[src/rtl/pmem_arbiter_if.sv]
// Bundle of the three pmem handshakes around the arbiter:
// I-cache side, D-cache side and physical memory side.
interface pmem_arbiter_if #(
    parameter int ADDR_W = 16,
    parameter int LINE_W = 128
);
    logic              i_pmem_read;
    logic [ADDR_W-1:0] i_pmem_address;
    logic [LINE_W-1:0] i_pmem_rdata;
    logic              i_pmem_resp;

    logic              d_pmem_read;
    logic              d_pmem_write;
    logic [ADDR_W-1:0] d_pmem_address;
    logic [LINE_W-1:0] d_pmem_wdata;
    logic [LINE_W-1:0] d_pmem_rdata;
    logic              d_pmem_resp;

    logic              pmem_read;
    logic              pmem_write;
    logic [ADDR_W-1:0] pmem_address;
    logic [LINE_W-1:0] pmem_wdata;
    logic [LINE_W-1:0] pmem_rdata;
    logic              pmem_resp;

    // Arbiter view.
    modport slave (
        input  i_pmem_read,
        input  i_pmem_address,
        output i_pmem_rdata,
        output i_pmem_resp,
        input  d_pmem_read,
        input  d_pmem_write,
        input  d_pmem_address,
        input  d_pmem_wdata,
        output d_pmem_rdata,
        output d_pmem_resp,
        output pmem_read,
        output pmem_write,
        output pmem_address,
        output pmem_wdata,
        input  pmem_rdata,
        input  pmem_resp
    );

    // Environment view: cache controllers plus memory model.
    modport master (
        output i_pmem_read,
        output i_pmem_address,
        input  i_pmem_rdata,
        input  i_pmem_resp,
        output d_pmem_read,
        output d_pmem_write,
        output d_pmem_address,
        output d_pmem_wdata,
        input  d_pmem_rdata,
        input  d_pmem_resp,
        input  pmem_read,
        input  pmem_write,
        input  pmem_address,
        input  pmem_wdata,
        output pmem_rdata,
        output pmem_resp
    );
endinterface

[src/rtl/pmem_arbiter.sv]
// Round-robin arbiter sharing one physical-memory port
// between the I-cache and D-cache line-transfer controllers.
module pmem_arbiter #(
    parameter int ADDR_W = 16,
    parameter int LINE_W = 128
) (
    input  logic           clk,
    input  logic           rst_n,
    pmem_arbiter_if.slave  bus
);
    localparam logic [1:0] S_IDLE    = 2'd0;
    localparam logic [1:0] S_SERVE_I = 2'd1;
    localparam logic [1:0] S_SERVE_D = 2'd2;
    localparam logic [1:0] S_RELEASE = 2'd3;

    logic [1:0]        r_state;
    logic [1:0]        w_state_nxt;
    logic              r_last_d;
    logic              r_cmd_read;
    logic              r_cmd_write;
    logic [ADDR_W-1:0] r_cmd_addr;
    logic [LINE_W-1:0] r_cmd_wdata;

    logic w_req_i;
    logic w_req_d;
    logic w_grant_i;
    logic w_grant_d;
    logic w_serve_i;
    logic w_serve_d;
    logic w_serving;
    logic w_done;

    assign w_req_i = bus.i_pmem_read;
    assign w_req_d = bus.d_pmem_read | bus.d_pmem_write;

    // On a tie the side that did not go last wins.
    assign w_grant_i = (r_state == S_IDLE) & w_req_i
                     & (~w_req_d | r_last_d);
    assign w_grant_d = (r_state == S_IDLE) & w_req_d
                     & ~w_grant_i;

    assign w_serve_i = (r_state == S_SERVE_I);
    assign w_serve_d = (r_state == S_SERVE_D);
    assign w_serving = w_serve_i | w_serve_d;
    assign w_done    = w_serving & bus.pmem_resp;

    // Next-state selection.
    always_comb begin
        w_state_nxt = r_state;
        case (r_state)
            S_IDLE: begin
                if (w_grant_i) begin
                    w_state_nxt = S_SERVE_I;
                end else if (w_grant_d) begin
                    w_state_nxt = S_SERVE_D;
                end
            end
            S_SERVE_I,
            S_SERVE_D: begin
                if (bus.pmem_resp) begin
                    w_state_nxt = S_RELEASE;
                end
            end
            S_RELEASE: begin
                w_state_nxt = S_IDLE;
            end
            default: begin
                w_state_nxt = S_IDLE;
            end
        endcase
    end

    // State register.
    always_ff @(posedge clk or negedge rst_n) begin
        if (!rst_n) begin
            r_state <= S_IDLE;
        end else begin
            r_state <= w_state_nxt;
        end
    end

    // Round-robin history: remembers who finished last.
    always_ff @(posedge clk or negedge rst_n) begin
        if (!rst_n) begin
            r_last_d <= 1'b1;
        end else if (w_done) begin
            r_last_d <= w_serve_d;
        end
    end

    // Command latch: captured on grant, cleared on completion.
    always_ff @(posedge clk or negedge rst_n) begin
        if (!rst_n) begin
            r_cmd_read  <= 1'b0;
            r_cmd_write <= 1'b0;
            r_cmd_addr  <= '0;
            r_cmd_wdata <= '0;
        end else if (w_grant_i) begin
            r_cmd_read  <= 1'b1;
            r_cmd_write <= 1'b0;
            r_cmd_addr  <= bus.i_pmem_address;
            r_cmd_wdata <= '0;
        end else if (w_grant_d) begin
            // Write-back takes priority over a simultaneous fill.
            r_cmd_read  <= bus.d_pmem_read & ~bus.d_pmem_write;
            r_cmd_write <= bus.d_pmem_write;
            r_cmd_addr  <= bus.d_pmem_address;
            r_cmd_wdata <= bus.d_pmem_wdata;
        end else if (w_done) begin
            r_cmd_read  <= 1'b0;
            r_cmd_write <= 1'b0;
            r_cmd_addr  <= '0;
            r_cmd_wdata <= '0;
        end
    end

    // Memory side is driven only from the latched command.
    assign bus.pmem_read    = w_serving & r_cmd_read;
    assign bus.pmem_write   = w_serving & r_cmd_write;
    assign bus.pmem_address = w_serving ? r_cmd_addr : '0;
    assign bus.pmem_wdata   = w_serving ? r_cmd_wdata : '0;

    // Data fans out to both; resp alone qualifies it.
    assign bus.i_pmem_rdata = bus.pmem_rdata;
    assign bus.d_pmem_rdata = bus.pmem_rdata;
    assign bus.i_pmem_resp  = w_serve_i & bus.pmem_resp;
    assign bus.d_pmem_resp  = w_serve_d & bus.pmem_resp;

endmodule

[src/flat_wrapper.sv]
// flat-port wrapper written by rule: the top's interface ports become plain ports
module pmem_arbiter_flat 
#(
    parameter int ADDR_W = 16,
    parameter int LINE_W = 128
)
  (clk, rst_n, bus_i_pmem_read, bus_i_pmem_address, bus_i_pmem_rdata, bus_i_pmem_resp, bus_d_pmem_read, bus_d_pmem_write, bus_d_pmem_address, bus_d_pmem_wdata, bus_d_pmem_rdata, bus_d_pmem_resp, bus_pmem_read, bus_pmem_write, bus_pmem_address, bus_pmem_wdata, bus_pmem_rdata, bus_pmem_resp);
  pmem_arbiter_if #(.ADDR_W(ADDR_W), .LINE_W(LINE_W)) bus_i ();
  input  logic clk;
  input  logic rst_n;
  input wire logic [$bits(bus_i.i_pmem_read)-1:0] bus_i_pmem_read;
  input wire logic [$bits(bus_i.i_pmem_address)-1:0] bus_i_pmem_address;
  output wire logic [$bits(bus_i.i_pmem_rdata)-1:0] bus_i_pmem_rdata;
  output wire logic [$bits(bus_i.i_pmem_resp)-1:0] bus_i_pmem_resp;
  input wire logic [$bits(bus_i.d_pmem_read)-1:0] bus_d_pmem_read;
  input wire logic [$bits(bus_i.d_pmem_write)-1:0] bus_d_pmem_write;
  input wire logic [$bits(bus_i.d_pmem_address)-1:0] bus_d_pmem_address;
  input wire logic [$bits(bus_i.d_pmem_wdata)-1:0] bus_d_pmem_wdata;
  output wire logic [$bits(bus_i.d_pmem_rdata)-1:0] bus_d_pmem_rdata;
  output wire logic [$bits(bus_i.d_pmem_resp)-1:0] bus_d_pmem_resp;
  output wire logic [$bits(bus_i.pmem_read)-1:0] bus_pmem_read;
  output wire logic [$bits(bus_i.pmem_write)-1:0] bus_pmem_write;
  output wire logic [$bits(bus_i.pmem_address)-1:0] bus_pmem_address;
  output wire logic [$bits(bus_i.pmem_wdata)-1:0] bus_pmem_wdata;
  input wire logic [$bits(bus_i.pmem_rdata)-1:0] bus_pmem_rdata;
  input wire logic [$bits(bus_i.pmem_resp)-1:0] bus_pmem_resp;
  assign bus_i.i_pmem_read = bus_i_pmem_read;
  assign bus_i.i_pmem_address = bus_i_pmem_address;
  assign bus_i_pmem_rdata = bus_i.i_pmem_rdata;
  assign bus_i_pmem_resp = bus_i.i_pmem_resp;
  assign bus_i.d_pmem_read = bus_d_pmem_read;
  assign bus_i.d_pmem_write = bus_d_pmem_write;
  assign bus_i.d_pmem_address = bus_d_pmem_address;
  assign bus_i.d_pmem_wdata = bus_d_pmem_wdata;
  assign bus_d_pmem_rdata = bus_i.d_pmem_rdata;
  assign bus_d_pmem_resp = bus_i.d_pmem_resp;
  assign bus_pmem_read = bus_i.pmem_read;
  assign bus_pmem_write = bus_i.pmem_write;
  assign bus_pmem_address = bus_i.pmem_address;
  assign bus_pmem_wdata = bus_i.pmem_wdata;
  assign bus_i.pmem_rdata = bus_pmem_rdata;
  assign bus_i.pmem_resp = bus_pmem_resp;
  pmem_arbiter #(.ADDR_W(ADDR_W), .LINE_W(LINE_W)) u_core (.clk(clk), .rst_n(rst_n), .bus(bus_i));
endmodule
[config.mk]
export PLATFORM = asap7
export DESIGN_NAME = pmem_arbiter_flat
export DESIGN_NICKNAME = d
export VERILOG_FILES = /design/src/rtl/pmem_arbiter_if.sv /design/src/rtl/pmem_arbiter.sv /design/src/flat_wrapper.sv
export SDC_FILE = /design/constraint.sdc
export NUM_CORES = 1
export LEC_CHECK = 0
export BUFFER_PORTS_ARGS = -buffer_cell BUFx2_ASAP7_75t_R
export CAP_MARGIN = 40
export CORE_AREA = 1.5 1.5 22.7 22.9
export CORNER = BC
export DETAILED_ROUTE_END_ITERATION = 10
export DIE_AREA = 0 0 24.2 24.4
export MAX_ROUTING_LAYER = M5
export PLACE_DENSITY = 0.69
export SYNTH_ARGS = -nofsm -noshare
export SYNTH_HDL_FRONTEND = slang
export SYNTH_SLANG_ARGS = --single-unit
[constraint.sdc]
# times in ps, capacitances in fF
create_clock -name clk -period 200 [get_ports clk]
set_clock_uncertainty 20 [all_clocks]
set_input_delay 0 -clock clk [delete_from_list [all_inputs] [get_ports clk]]
set_output_delay 0 -clock clk [all_outputs]
set_load 1 [all_outputs]
==> results of run 1 <==
## worst max-delay path, stage by stage (launching register included)
cell	delay [ps]
DFFASRHQNx1	44
BUFx3	17
XNOR2x2	33
BUFx12f	17
BUFx6f	17
BUFx12f	15
NOR2x2	7
BUFx3	14
## timing repair
| action | CTS | global route |
|---|---|---|
| endpoints found under the setup margin | 232 | 293 |
| pin swaps | 44 | 50 |
| cloned | 31 | 4 |
| setup buffers | 15 | 16 |
| resized for setup | 256 | 55 |
| hold buffers | 279 | 341 |
| endpoints found under the hold margin | 554 | 405 |
## per-stage QoR
step,instance area [um2],utilization (%),total power [mW]
2_1_floorplan,131,-,4.16
3_3_place_gp,141,31.6,5.08
3_5_place_dp,141,31.6,5.11
4_1_cts,179,40.2,7.42
5_1_grt,208,46.6,8.24
6_report,208,46.6,8.00
## routing by layer
| layer | vias up | part of all wire, % | global-route usage (%) |
|---|---|---|---|
| M1 | 4421 | - | - |
| M2 | 6380 | 29 | 16.1 |
| M3 | 1021 | 47 | 14.7 |
| M4 | 632 | 15 | 5.09 |
| M5 | 0 | 8.7 | 4.57 |
| M6 | 0 | 0 | - |
| M7 | - | 0 | - |
## sequential cells by signal (all words and copies together) (netlist names)
name,cells
u_core.r_cmd_wdata,128
u_core.r_cmd_addr,16
u_core.r_cmd_read,1
u_core.r_last_d,1
u_core.r_state,2
u_core.r_cmd_write,1
## power by group
part           switching (mW)  internal [mW]  leakage (nW)  total, mW
combinational            2.11           2.73          89.6       4.83
clock                   0.477          0.631          4.69       1.11
sequential              0.427           1.63          15.8       2.05
## layout make-up
type	instances	area, um2	share of cell area [%]
Timing Repair Buffer	1048	87.8	42.3
Sequential cell	149	56.5	27.2
Multi-Input combinational cell	346	40.3	19.4
Inverter	151	6.63	3.20
Tie cell	149	6.52	3.14
Tap cell	156	4.55	2.19
Clock buffer	22	4.32	2.08
Clock inverter	9	1.01	0.485
## logic make-up (layout without fill, tap and decap cells)
kind of cell	after synthesis	in the layout	share of synthesized area, %
other cells	1	149	0.0352
flops	149	149	45.5
buf+inv	461	1230	24.2
xor+xnor	1	1	0.129
compound gates	170	171	17.8
simple gates	174	174	12.4
## how the worst max path moves through the flow
stage	start	end	slack, ps	cells after the start
6_report	u_core.r_state[0]$_DFFE_PN0P_	bus_pmem_wdata[101]	-59	7
5_1_grt	u_core.r_state[0]$_DFFE_PN0P_	bus_pmem_wdata[96]	-72	7
4_1_cts	u_core.r_state[0]$_DFFE_PN0P_	bus_pmem_wdata[100]	-57	6
3_5_place_dp	u_core.r_state[1]$_DFFE_PN0P_	u_core.r_cmd_wdata[24]$_DFFE_PN0P_	0.0002	5
3_3_place_gp	u_core.r_state[1]$_DFFE_PN0P_	u_core.r_cmd_wdata[20]$_DFFE_PN0P_	1	5
2_1_floorplan	u_core.r_state[0]$_DFFE_PN0P_	u_core.r_cmd_wdata[50]$_DFFE_PN0P_	-3	7
## placed cells by master, fill, tap and decap left out, types with 3 or more instances in the layout
cell type	netlist	final
OR3x1	18	18
BUFx6f	10	45
DFFASRHQNx1	149	149
TIEHIx1	1	149
BUFx3	7	118
AO22x2	33	101
BUFx2	293	849
INVx3	0	5
BUFx4f	0	4
NOR2x1	148	124
BUFx12f	0	33
NOR2x2	1	25
BUFx10	0	16
OA211x2	3	4
INVx1	151	150
OA21x2	19	19
AO22x1	111	43
INVx5	0	3
BUFx12	0	3
==> results.py, run 1 <==
metrics = {
    "sta": {
        "slew_violations": 0,
        "worst_slack_ps": -59.3,
        "setup_viol": 293,
        "fmax_ghz": 3.86,
        "tns_ps": -9976,
        "hold_viol": 369,
        "whs_ps": -58.5,
        "rsz0062_at_grt": "yes",
        "worst_slew_pin_slew_ps": 107,
        "min_period_over_period_pct": 130,
        "slew_headroom_pct": 66.5,
        "period_needed_ps": 259,
    },
    "layout": {
        "area_growth_pct": 67.1,
        "final_layout_size_suffix_gt1_share_pct": 65.8,
        "antenna_cells": 0,
        "fin_cells": 2030,
        "fill_cells": 1696,
        "final_nets": 2156,
    },
    "drt": {
        "drcViolationCount": 0,
        "dr_wl_m4_um": 733,
        "routed-wl-m3_mm": 2.28,
        "dr.pass1.iters": 4,
        "wl_m2_mm": 1.41,
        "viasPerCell": 6.13,
        "drt_wl_total_mm": 4.85,
        "drtIter0Drc": 135,
        "vias": 12500,
        "ant_nets": 0,
        "wl_per_cell_um": 2.39,
    },
    "clock_network": {
        "cts_tree": "done",
        "clock_path_buffers": 2,
        "insertion_delay_ps": 65,
        "path_clk_slew_ps": 15,
        "numCtsBuffers": 17,
        "cts_root_buf": "BUFx4",
        "htree_num_levels": 4,
        "cts_sinks": 149,
    },
    "pwr": {
        "power_density_nw_per_um2": 38500,
        "p_leak_nw": 110,
        "ir_drop_mv": 16.4,
    },
    "synth": {
        "async_flop_share_pct": 100,
        "ys_ff_latch": 149,
        "ys_seq_area_share_pct": 45.5,
        "yosys-top-cells-count": "BUFx2 (293), INVx1 (151), DFFASRHQNx1 (149)",
        "ys_warn_count": 1,
        "synthesis.area_um2": 124,
        "synth_top_area_share_pct": 45.5,
        "ys_top_cells_by_area": "DFFASRHQNx1 (45%), BUFx2 (17%), AO22x1 (12%), NOR2x1 (10%), INVx1 (5.3%)",
        "avgSynthCellArea_um2": 0.130,
        "post-synth-top-count-cell": "BUFx2",
        "yosys.area.top_type": "DFFASRHQNx1",
        "synthCells": 956,
        "synth_ff_type": "DFFASRHQNx1",
        "ys_types": 21,
    },
    "global_route": {
        "overflow": 0,
        "grt_max_degree": 26,
        "grt_pass1_vias": 10200,
        "track_usage_pct": 10.6,
        "grt_pass1_wl_mm": 5.94,
    },
    "floorplan": {
        "placementRows": 78,
        "die_x_um": 24.2,
        "core_um2": 446,
        "die-area_um2": 590,
        "initial_core_util_pct": 27.9,
        "die_h_um": 24.4,
        "num_io_pins": 698,
    },
    "worst_hold_path": {
        "hold_depth": 3,
        "min_to": "u_core.r_cmd_addr[2]$_DFFE_PN0P_",
        "min_from": "bus_d_pmem_address[2]",
        "hold_class": "in -> reg",
    },
    "setup_path": {
        "r2r_slack_ps": -22,
        "r2r-start": "u_core.r_state[0]$_DFFE_PN0P_",
        "crit_type": "reg -> out",
        "r2r-end": "u_core.r_cmd_addr[0]$_DFFE_PN0P_",
        "critPathCaptureType": "output port",
        "required_ps": 180,
        "worst_ep_arrival_time_ps": 239,
        "cp-start-kind": "flip-flop",
        "critPathMaxFanout": 7,
        "rr_worst_depth": 8,
    },
    "placed_design": {
        "gp_congestion": 0.635,
        "dpl_worst_slack_ps": 0.000236,
        "hpwl_mm": 2.77,
        "io_buffers": 313,
        "dpl.cell_count": 1316,
    },
    "outcome": {
        "status": "complete, but fails checks",
        "violations": "hold timing, setup timing",
    },
    "run": {
        "drv_cap": 0,
    },
}
No activity file was read; power rests on OpenSTA's default activity.
==> run 2, diff against run 1 <==
--- a/config.mk
+++ b/config.mk
@@ -7,12 +7,12 @@
 export LEC_CHECK = 0
 export BUFFER_PORTS_ARGS = -buffer_cell BUFx2_ASAP7_75t_R
 export CAP_MARGIN = 40
-export CORE_AREA = 1.5 1.5 22.7 22.9
+export CORE_AREA = 1.5 1.5 22.3 22.5
 export CORNER = BC
 export DETAILED_ROUTE_END_ITERATION = 10
-export DIE_AREA = 0 0 24.2 24.4
+export DIE_AREA = 0 0 23.8 24
 export MAX_ROUTING_LAYER = M5
-export PLACE_DENSITY = 0.69
+export PLACE_DENSITY = 0.71
 export SYNTH_ARGS = -nofsm -noshare
 export SYNTH_HDL_FRONTEND = slang
 export SYNTH_SLANG_ARGS = --single-unit
==> run 2 against run 1 <==
  * The flow still finishes with violations (hold timing, setup timing)
  * Highest routed layer unchanged
  * Clock power grew 5%
  * Die area fell by 3.3%
  * Global-route usage decreased by 0.52 points
  * Design area decreased by 5.7%
  * Via count decreased by 3.9%
  * Count of clock-buffer cells in the layout increased by 1
  * Routed wire length shrank 9.6%
  * Worst setup slack better by 8.9 ps
==> results.py, run 2 (synthesis results as in run 1) <==
metrics = {
    "sta": {
        "min_period_over_period_pct": 125,
        "worst_slack_ps": -50.4,
        "whs_ps": -57.8,
        "slew_headroom_pct": 74.2,
        "slew_violations": 0,
        "worst_slew_pin_slew_ps": 82.5,
        "hold_viol": 382,
        "setup_viol": 289,
        "period_needed_ps": 250,
        "rsz0062_at_grt": "yes",
        "fmax_ghz": 3.99,
    },
    "setup_path": {
        "critPathMaxFanout": 10,
        "crit_chain": "BUFx3, XNOR2x2, BUFx6f, BUFx6f, NOR2x1, BUFx2",
        "cpPeakStageDelay_ps": 44,
        "crit_family": "buffers and inverters",
        "crit_path_top_delay_cell": "DFFASRHQNx1",
        "required_ps": 180,
        "worst_ep_arrival_time_ps": 230,
        "critical_path.most_common_cell": "BUFx6f",
        "cp-start-kind": "flip-flop",
        "crit_type": "reg -> out",
        "critPathCaptureType": "output port",
        "cp.buffers_inverters": 4,
    },
    "floorplan": {
        "placementRows": 77,
        "die-area_um2": 571,
        "num_io_pins": 698,
        "core_um2": 431,
        "die_x_um": 23.8,
        "initial_core_util_pct": 28.8,
        "die_h_um": 24,
    },
    "outcome": {
        "violations": "hold timing, setup timing",
        "status": "complete, but fails checks",
    },
    "worst_hold_path": {
        "hold_class": "in -> reg",
    },
    "placed_design": {
        "gp_congestion": 0.609,
        "io_buffers": 313,
        "dpl.cell_count": 1319,
        "hpwl_mm": 2.72,
        "placed_cell_area_um2": 141,
    },
    "clock_network": {
        "clock_path_buffers": 2,
        "htree_num_levels": 4,
        "path_clk_slew_ps": 13,
        "numCtsBuffers": 17,
        "cts_tree": "done",
        "cts_sinks": 149,
        "insertion_delay_ps": 65,
        "cts_root_buf": "BUFx4",
    },
    "layout": {
        "antenna_cells": 0,
        "final_common_cell": "BUFx2",
        "area_growth_pct": 57.7,
        "final_cell_mix": "BUFx2 (903), INVx1 (149), DFFASRHQNx1 (149), TIEHIx1 (149), NOR2x1 (139)",
        "final_layout_size_suffix_gt1_share_pct": 60.8,
        "top_register": "u_core.r_cmd_wdata",
        "final_util_pct": 45.4,
        "largest_registers": "u_core.r_cmd_wdata: 128 flops, u_core.r_cmd_addr: 16 flops, u_core.r_state: 2 flops",
        "fin_cells": 1977,
        "final_nets": 2105,
        "largest_reg_flops": 128,
        "fin_area_um2": 196,
    },
    "global_route": {
        "overflow": 0,
        "grt_pass1_wl_mm": 5.54,
        "grt_util_m4_pct": 4.78,
        "m2_usage_pct": 15.5,
        "grt_max_degree": 26,
        "grt_pass1_vias": 9946,
        "track_usage_pct": 10.1,
        "grt_use_m3_pct": 13.3,
        "grt_busiest_layer": "M2",
    },
    "pwr": {
        "p_leak_nw": 96.1,
        "total_power_mw": 6.95,
        "ir_drop_mv": 12.8,
        "power_density_nw_per_um2": 35500,
    },
    "drt": {
        "vias": 12000,
        "drt_wl_total_mm": 4.38,
        "viasPerCell": 6.05,
        "drcViolationCount": 0,
        "ant_nets": 0,
        "dr.pass1.iters": 4,
        "wl_per_cell_um": 2.22,
        "drtIter0Drc": 273,
    },
    "run": {
        "drv_cap": 0,
    },
}
## run 2: cell count changes in the layout (fill, tap and decap cells not counted), moves of 10 or more
cell | previous run | this run
AO22x1 | 43 | 104
AO22x2 | 101 | 40
BUFx12f | 33 | 9
BUFx2 | 849 | 903
BUFx3 | 118 | 49
BUFx6f | 45 | 35
NOR2x1 | 124 | 139
NOR2x2 | 25 | 10
## run 2: what timing repair did
| item | in CTS | in global routing |
|---|---|---|
| hold buffers | 275 | 333 |
| hold endpoints to repair | 554 | 405 |
| cloned | 6 | 1 |
| setup buffers | 11 | 1 |
| endpoints found under the setup margin | 208 | 293 |
| pin swaps | 7 | 2 |
| gates resized for setup | 58 | 23 |
## run 2: final cells by class
| cell class | instances | area, um2 |
|---|---|---|
| fill | 1734 | 235 |
| timing repair buffer | 997 | 77.7 |
| sequential | 149 | 56.5 |
| multi-input combinational | 346 | 38.6 |
| inverter | 151 | 6.63 |
| tie | 149 | 6.52 |
| clock buffer | 23 | 4.71 |
| tap | 154 | 4.49 |
| clock inverter | 8 | 0.700 |
## run 2: metal layers
layer	up-vias	share of wire, %	wire length [um]
M1	4319	-	-
M2	6068	29	1280
M3	942	45	1990
M4	634	16	682
M5	0	9.8	429
M6	0	0	0
M7	-	0	0
## run 2: where the power goes
part | switching, mW | total (mW) | internal (mW)
registers | 0.389 | 2.01 | 1.63
logic | 1.80 | 3.77 | 1.97
clock network | 0.472 | 1.16 | 0.688
total | 2.67 | 6.95 | 4.28
## run 2: metrics by stage
| step | TNS [ps] | worst slack, ps |
|---|---|---|
| global route | -9838 | -60.9 |
| floorplan | -120 | -2.87 |
| detailed placement | -1.22 | -1.22 |
| global placement | 0 | 2.56 |
| finish | -7523 | -50.4 |
| CTS | -6974 | -49.5 |
## run 2: worst paths after layout
kind                                                startpoint  slack [ps]  cells past startpoint                                  end
setup reg to reg                 u_core.r_state[0]$_DFFE_PN0P_         -12                      7   u_core.r_cmd_wdata[28]$_DFFE_PN0P_
min in group asynchronous                                rst_n           8                      8  u_core.r_cmd_wdata[121]$_DFFE_PN0P_
hold / removal                          bus_d_pmem_address[15]         -58                      3    u_core.r_cmd_addr[15]$_DFFE_PN0P_
max in group asynchronous                                rst_n          80                      9   u_core.r_cmd_wdata[73]$_DFFE_PN0P_
hold reg to reg            u_core.r_cmd_wdata[126]$_DFFE_PN0P_          32                      2  u_core.r_cmd_wdata[126]$_DFFE_PN0P_
setup / recovery                 u_core.r_state[1]$_DFFE_PN0P_         -50                      6                   bus_pmem_wdata[80]
## run 2: tightest hold or removal path, stage by stage
cell	delay, ps
BUFx2	10
AO22x1	14
OA21x2	16
==> run 3, diff against run 2 <==
--- a/config.mk
+++ b/config.mk
@@ -13,6 +13,7 @@
 export DIE_AREA = 0 0 23.8 24
 export MAX_ROUTING_LAYER = M5
 export PLACE_DENSITY = 0.71
+export SKIP_LAST_GASP = 1
 export SYNTH_ARGS = -nofsm -noshare
 export SYNTH_HDL_FRONTEND = slang
 export SYNTH_SLANG_ARGS = --single-unit
==> constraint.sdc (replaced) <==
# times in ps, capacitances in fF
create_clock -name clk -period 200 [get_ports clk]
set_clock_uncertainty 20 [all_clocks]
set_input_delay 40 -clock clk [delete_from_list [all_inputs] [get_ports clk]]
set_output_delay 40 -clock clk [all_outputs]
set_load 1 [all_outputs]
==> run 3 against run 2 <==
  * Largest power group unchanged
  * Combinational power rose by 9.5%
  * Critical path type unchanged
  * First-iteration DRC count fell by 18%
  * Critical endpoint is now bus_pmem_wdata[38]
  * Routed wire length rose by 6.5%
  * Global-route usage rose by 0.16 points
  * Via count rose by 2.4%
  * Sequential power barely moved
  * The flow finishes with violations (setup timing)
  * Critical path depth fell by 1
  * Worst hold slack improved by 62 ps
  * Core utilization rose by 0.71 points
  * Register-to-register slack got worse by 25 ps
  * Total power rose by 3.9%
  * Maximum frequency fell by 11%
==> results.py, run 3 (synthesis results as in run 1) <==
metrics = {
    "outcome": {
        "status": "complete, but fails checks",
        "violations": "setup timing",
    },
    "global_route": {
        "grt_max_degree": 36,
        "grt_util_m4_pct": 4.80,
        "overflow": 0,
        "grt_use_m3_pct": 13.6,
        "track_usage_pct": 10.2,
        "m2_usage_pct": 15.6,
        "grt_pass1_vias": 9976,
        "grt_pass1_wl_mm": 5.60,
        "grt_busiest_layer": "M2",
    },
    "clock_network": {
        "cts_tree": "done",
        "insertion_delay_ps": 66,
        "cts_sinks": 149,
        "numCtsBuffers": 17,
        "clock_path_buffers": 2,
        "cts_root_buf": "BUFx4",
        "htree_num_levels": 4,
        "path_clk_slew_ps": 15,
    },
    "floorplan": {
        "initial_core_util_pct": 28.8,
        "placementRows": 77,
        "num_io_pins": 698,
        "core_um2": 431,
        "die-area_um2": 571,
        "die_x_um": 23.8,
        "die_h_um": 24,
    },
    "placed_design": {
        "hpwl_mm": 2.74,
        "io_buffers": 313,
        "gp_congestion": 0.615,
    },
    "sta": {
        "period_needed_ps": 280,
        "fmax_ghz": 3.57,
        "worst_slew_pin_slew_ps": 76.6,
        "tns_ps": -15103,
        "slew_violations": 0,
        "slew_headroom_pct": 76.1,
        "setup_viol": 296,
        "min_period_over_period_pct": 140,
        "worst_slack_ps": -80.0,
        "rsz0062_at_grt": "yes",
        "whs_ps": 3.97,
        "hold_viol": 0,
    },
    "setup_path": {
        "critPathMaxFanout": 12,
        "cpPeakStageDelay_ps": 45,
        "crit_type": "reg -> out",
        "critPathCaptureType": "output port",
        "cp-start-kind": "flip-flop",
        "crit_path_top_delay_cell": "DFFASRHQNx1",
        "required_ps": 140,
        "critical_path.most_common_cell": "BUFx6f",
        "crit_chain": "XNOR2x2, BUFx6f, BUFx6f, NOR2x1, BUFx2",
        "worst_ep_arrival_time_ps": 220,
    },
    "drt": {
        "wl_per_cell_um": 2.35,
        "viasPerCell": 6.16,
        "drt_wl_total_mm": 4.67,
        "drtIter0Drc": 223,
        "ant_nets": 0,
        "dr.pass1.iters": 5,
        "vias": 12300,
        "drcViolationCount": 0,
    },
    "layout": {
        "final_cell_mix": "BUFx2 (900), INVx1 (149), DFFASRHQNx1 (149), TIEHIx1 (149), NOR2x1 (146)",
        "largest_reg_flops": 128,
        "final_layout_size_suffix_gt1_share_pct": 61.3,
        "largest_registers": "u_core.r_cmd_wdata: 128 flops, u_core.r_cmd_addr: 16 flops, u_core.r_state: 2 flops",
        "final_common_cell": "BUFx2",
        "top_register": "u_core.r_cmd_wdata",
        "area_growth_pct": 60.2,
        "final_nets": 2115,
        "antenna_cells": 0,
        "fill_cells": 1725,
    },
    "worst_hold_path": {
        "hold_class": "in -> async",
    },
    "pwr": {
        "p_leak_nw": 100,
        "power_density_nw_per_um2": 36300,
        "ir_drop_mv": 18.0,
    },
    "run": {
        "drv_cap": 0,
    },
}
## run 3: cell types whose count changed in the layout (fill, tap and decap cells not counted), sizes merged
cell | previous run | this run
BUF | 1020 | 1027
INV | 159 | 163
CKINVDC | 0 | 1
OA211 | 4 | 3
## run 3: final timing paths
kind,startpoint,endpoint,slack [ps],cells after the start
max in group asynchronous,rst_n,u_core.r_cmd_wdata[10]$_DFFE_PN0P_,76,6
min in group clk,bus_d_pmem_wdata[9],u_core.r_cmd_wdata[9]$_DFFE_PN0P_,4,5
worst max register to register,u_core.r_state[0]$_DFFE_PN0P_,u_core.r_cmd_wdata[76]$_DFFE_PN0P_,-38,9
worst max-delay path,u_core.r_state[0]$_DFFE_PN0P_,bus_pmem_wdata[38],-80,5
worst min-delay path,rst_n,u_core.r_cmd_wdata[14]$_DFFE_PN0P_,4,5
worst min register to register,u_core.r_last_d$_DFFE_PN1P_,u_core.r_last_d$_DFFE_PN1P_,23,1
## run 3: per-layer routing
layer	share of wire, %	up-vias	wire (um)
M7	0	-	0
M3	46	1067	2140
M1	-	4337	-
M5	9.7	0	451
M2	29	6223	1370
M6	0	0	0
M4	15	627	697
## run 3: area by class of cell
class                      count  area, um2  share of cell area, %
tie                          149       6.52                   3.28
sequential                   149       56.5                   28.4
clock inverter                13       1.39                  0.696
timing repair buffer        1008       81.4                   40.9
clock buffer                  19       3.78                   1.90
inverter                     151       6.63                   3.33
tap                          154       4.49                   2.26
multi-input combinational    345       38.3                   19.2
## run 3: report_power, final
group | leakage (nW) | total, mW | switching (mW) | internal [mW]
clock | 4.47 | 1.08 | 0.505 | 0.571
combinational | 80.0 | 4.13 | 1.88 | 2.25
sequential | 15.8 | 2.01 | 0.389 | 1.62
## run 3: critical path: cells and delay by family (launching register included)
kind | cells | cell delay, ps
xor gates and xnor gates | 1 | 30
buffers and inverters | 3 | 55
DFF | 1 | 45
and+or+nand+nor | 1 | 11
## run 3: timing repair
| item | 4_1_cts | 5_1_grt |
|---|---|---|
| cloned | 6 | 15 |
| endpoints found under the hold margin | 296 | 146 |
| resized for setup | 38 | 77 |
| setup endpoints to repair | 271 | 296 |
| hold buffers | 273 | 316 |
| pin swaps | 2 | 21 |
| setup buffers | 6 | 25 |
## run 3: per-stage QoR
stage	instance area, um2	setup slack, ps	instances	total power [mW]	util [%]
final	199	-80.0	1988	7.22	46.1
after floorplan	131	-4.62	1104	4.19	-
after global routing	199	-92.5	1988	7.47	46.1
after CTS	169	-77.7	1632	6.49	39.2
after global placement	141	-8.30	1315	5.03	32.7
after detailed placement	141	-9.30	1315	5.05	32.7
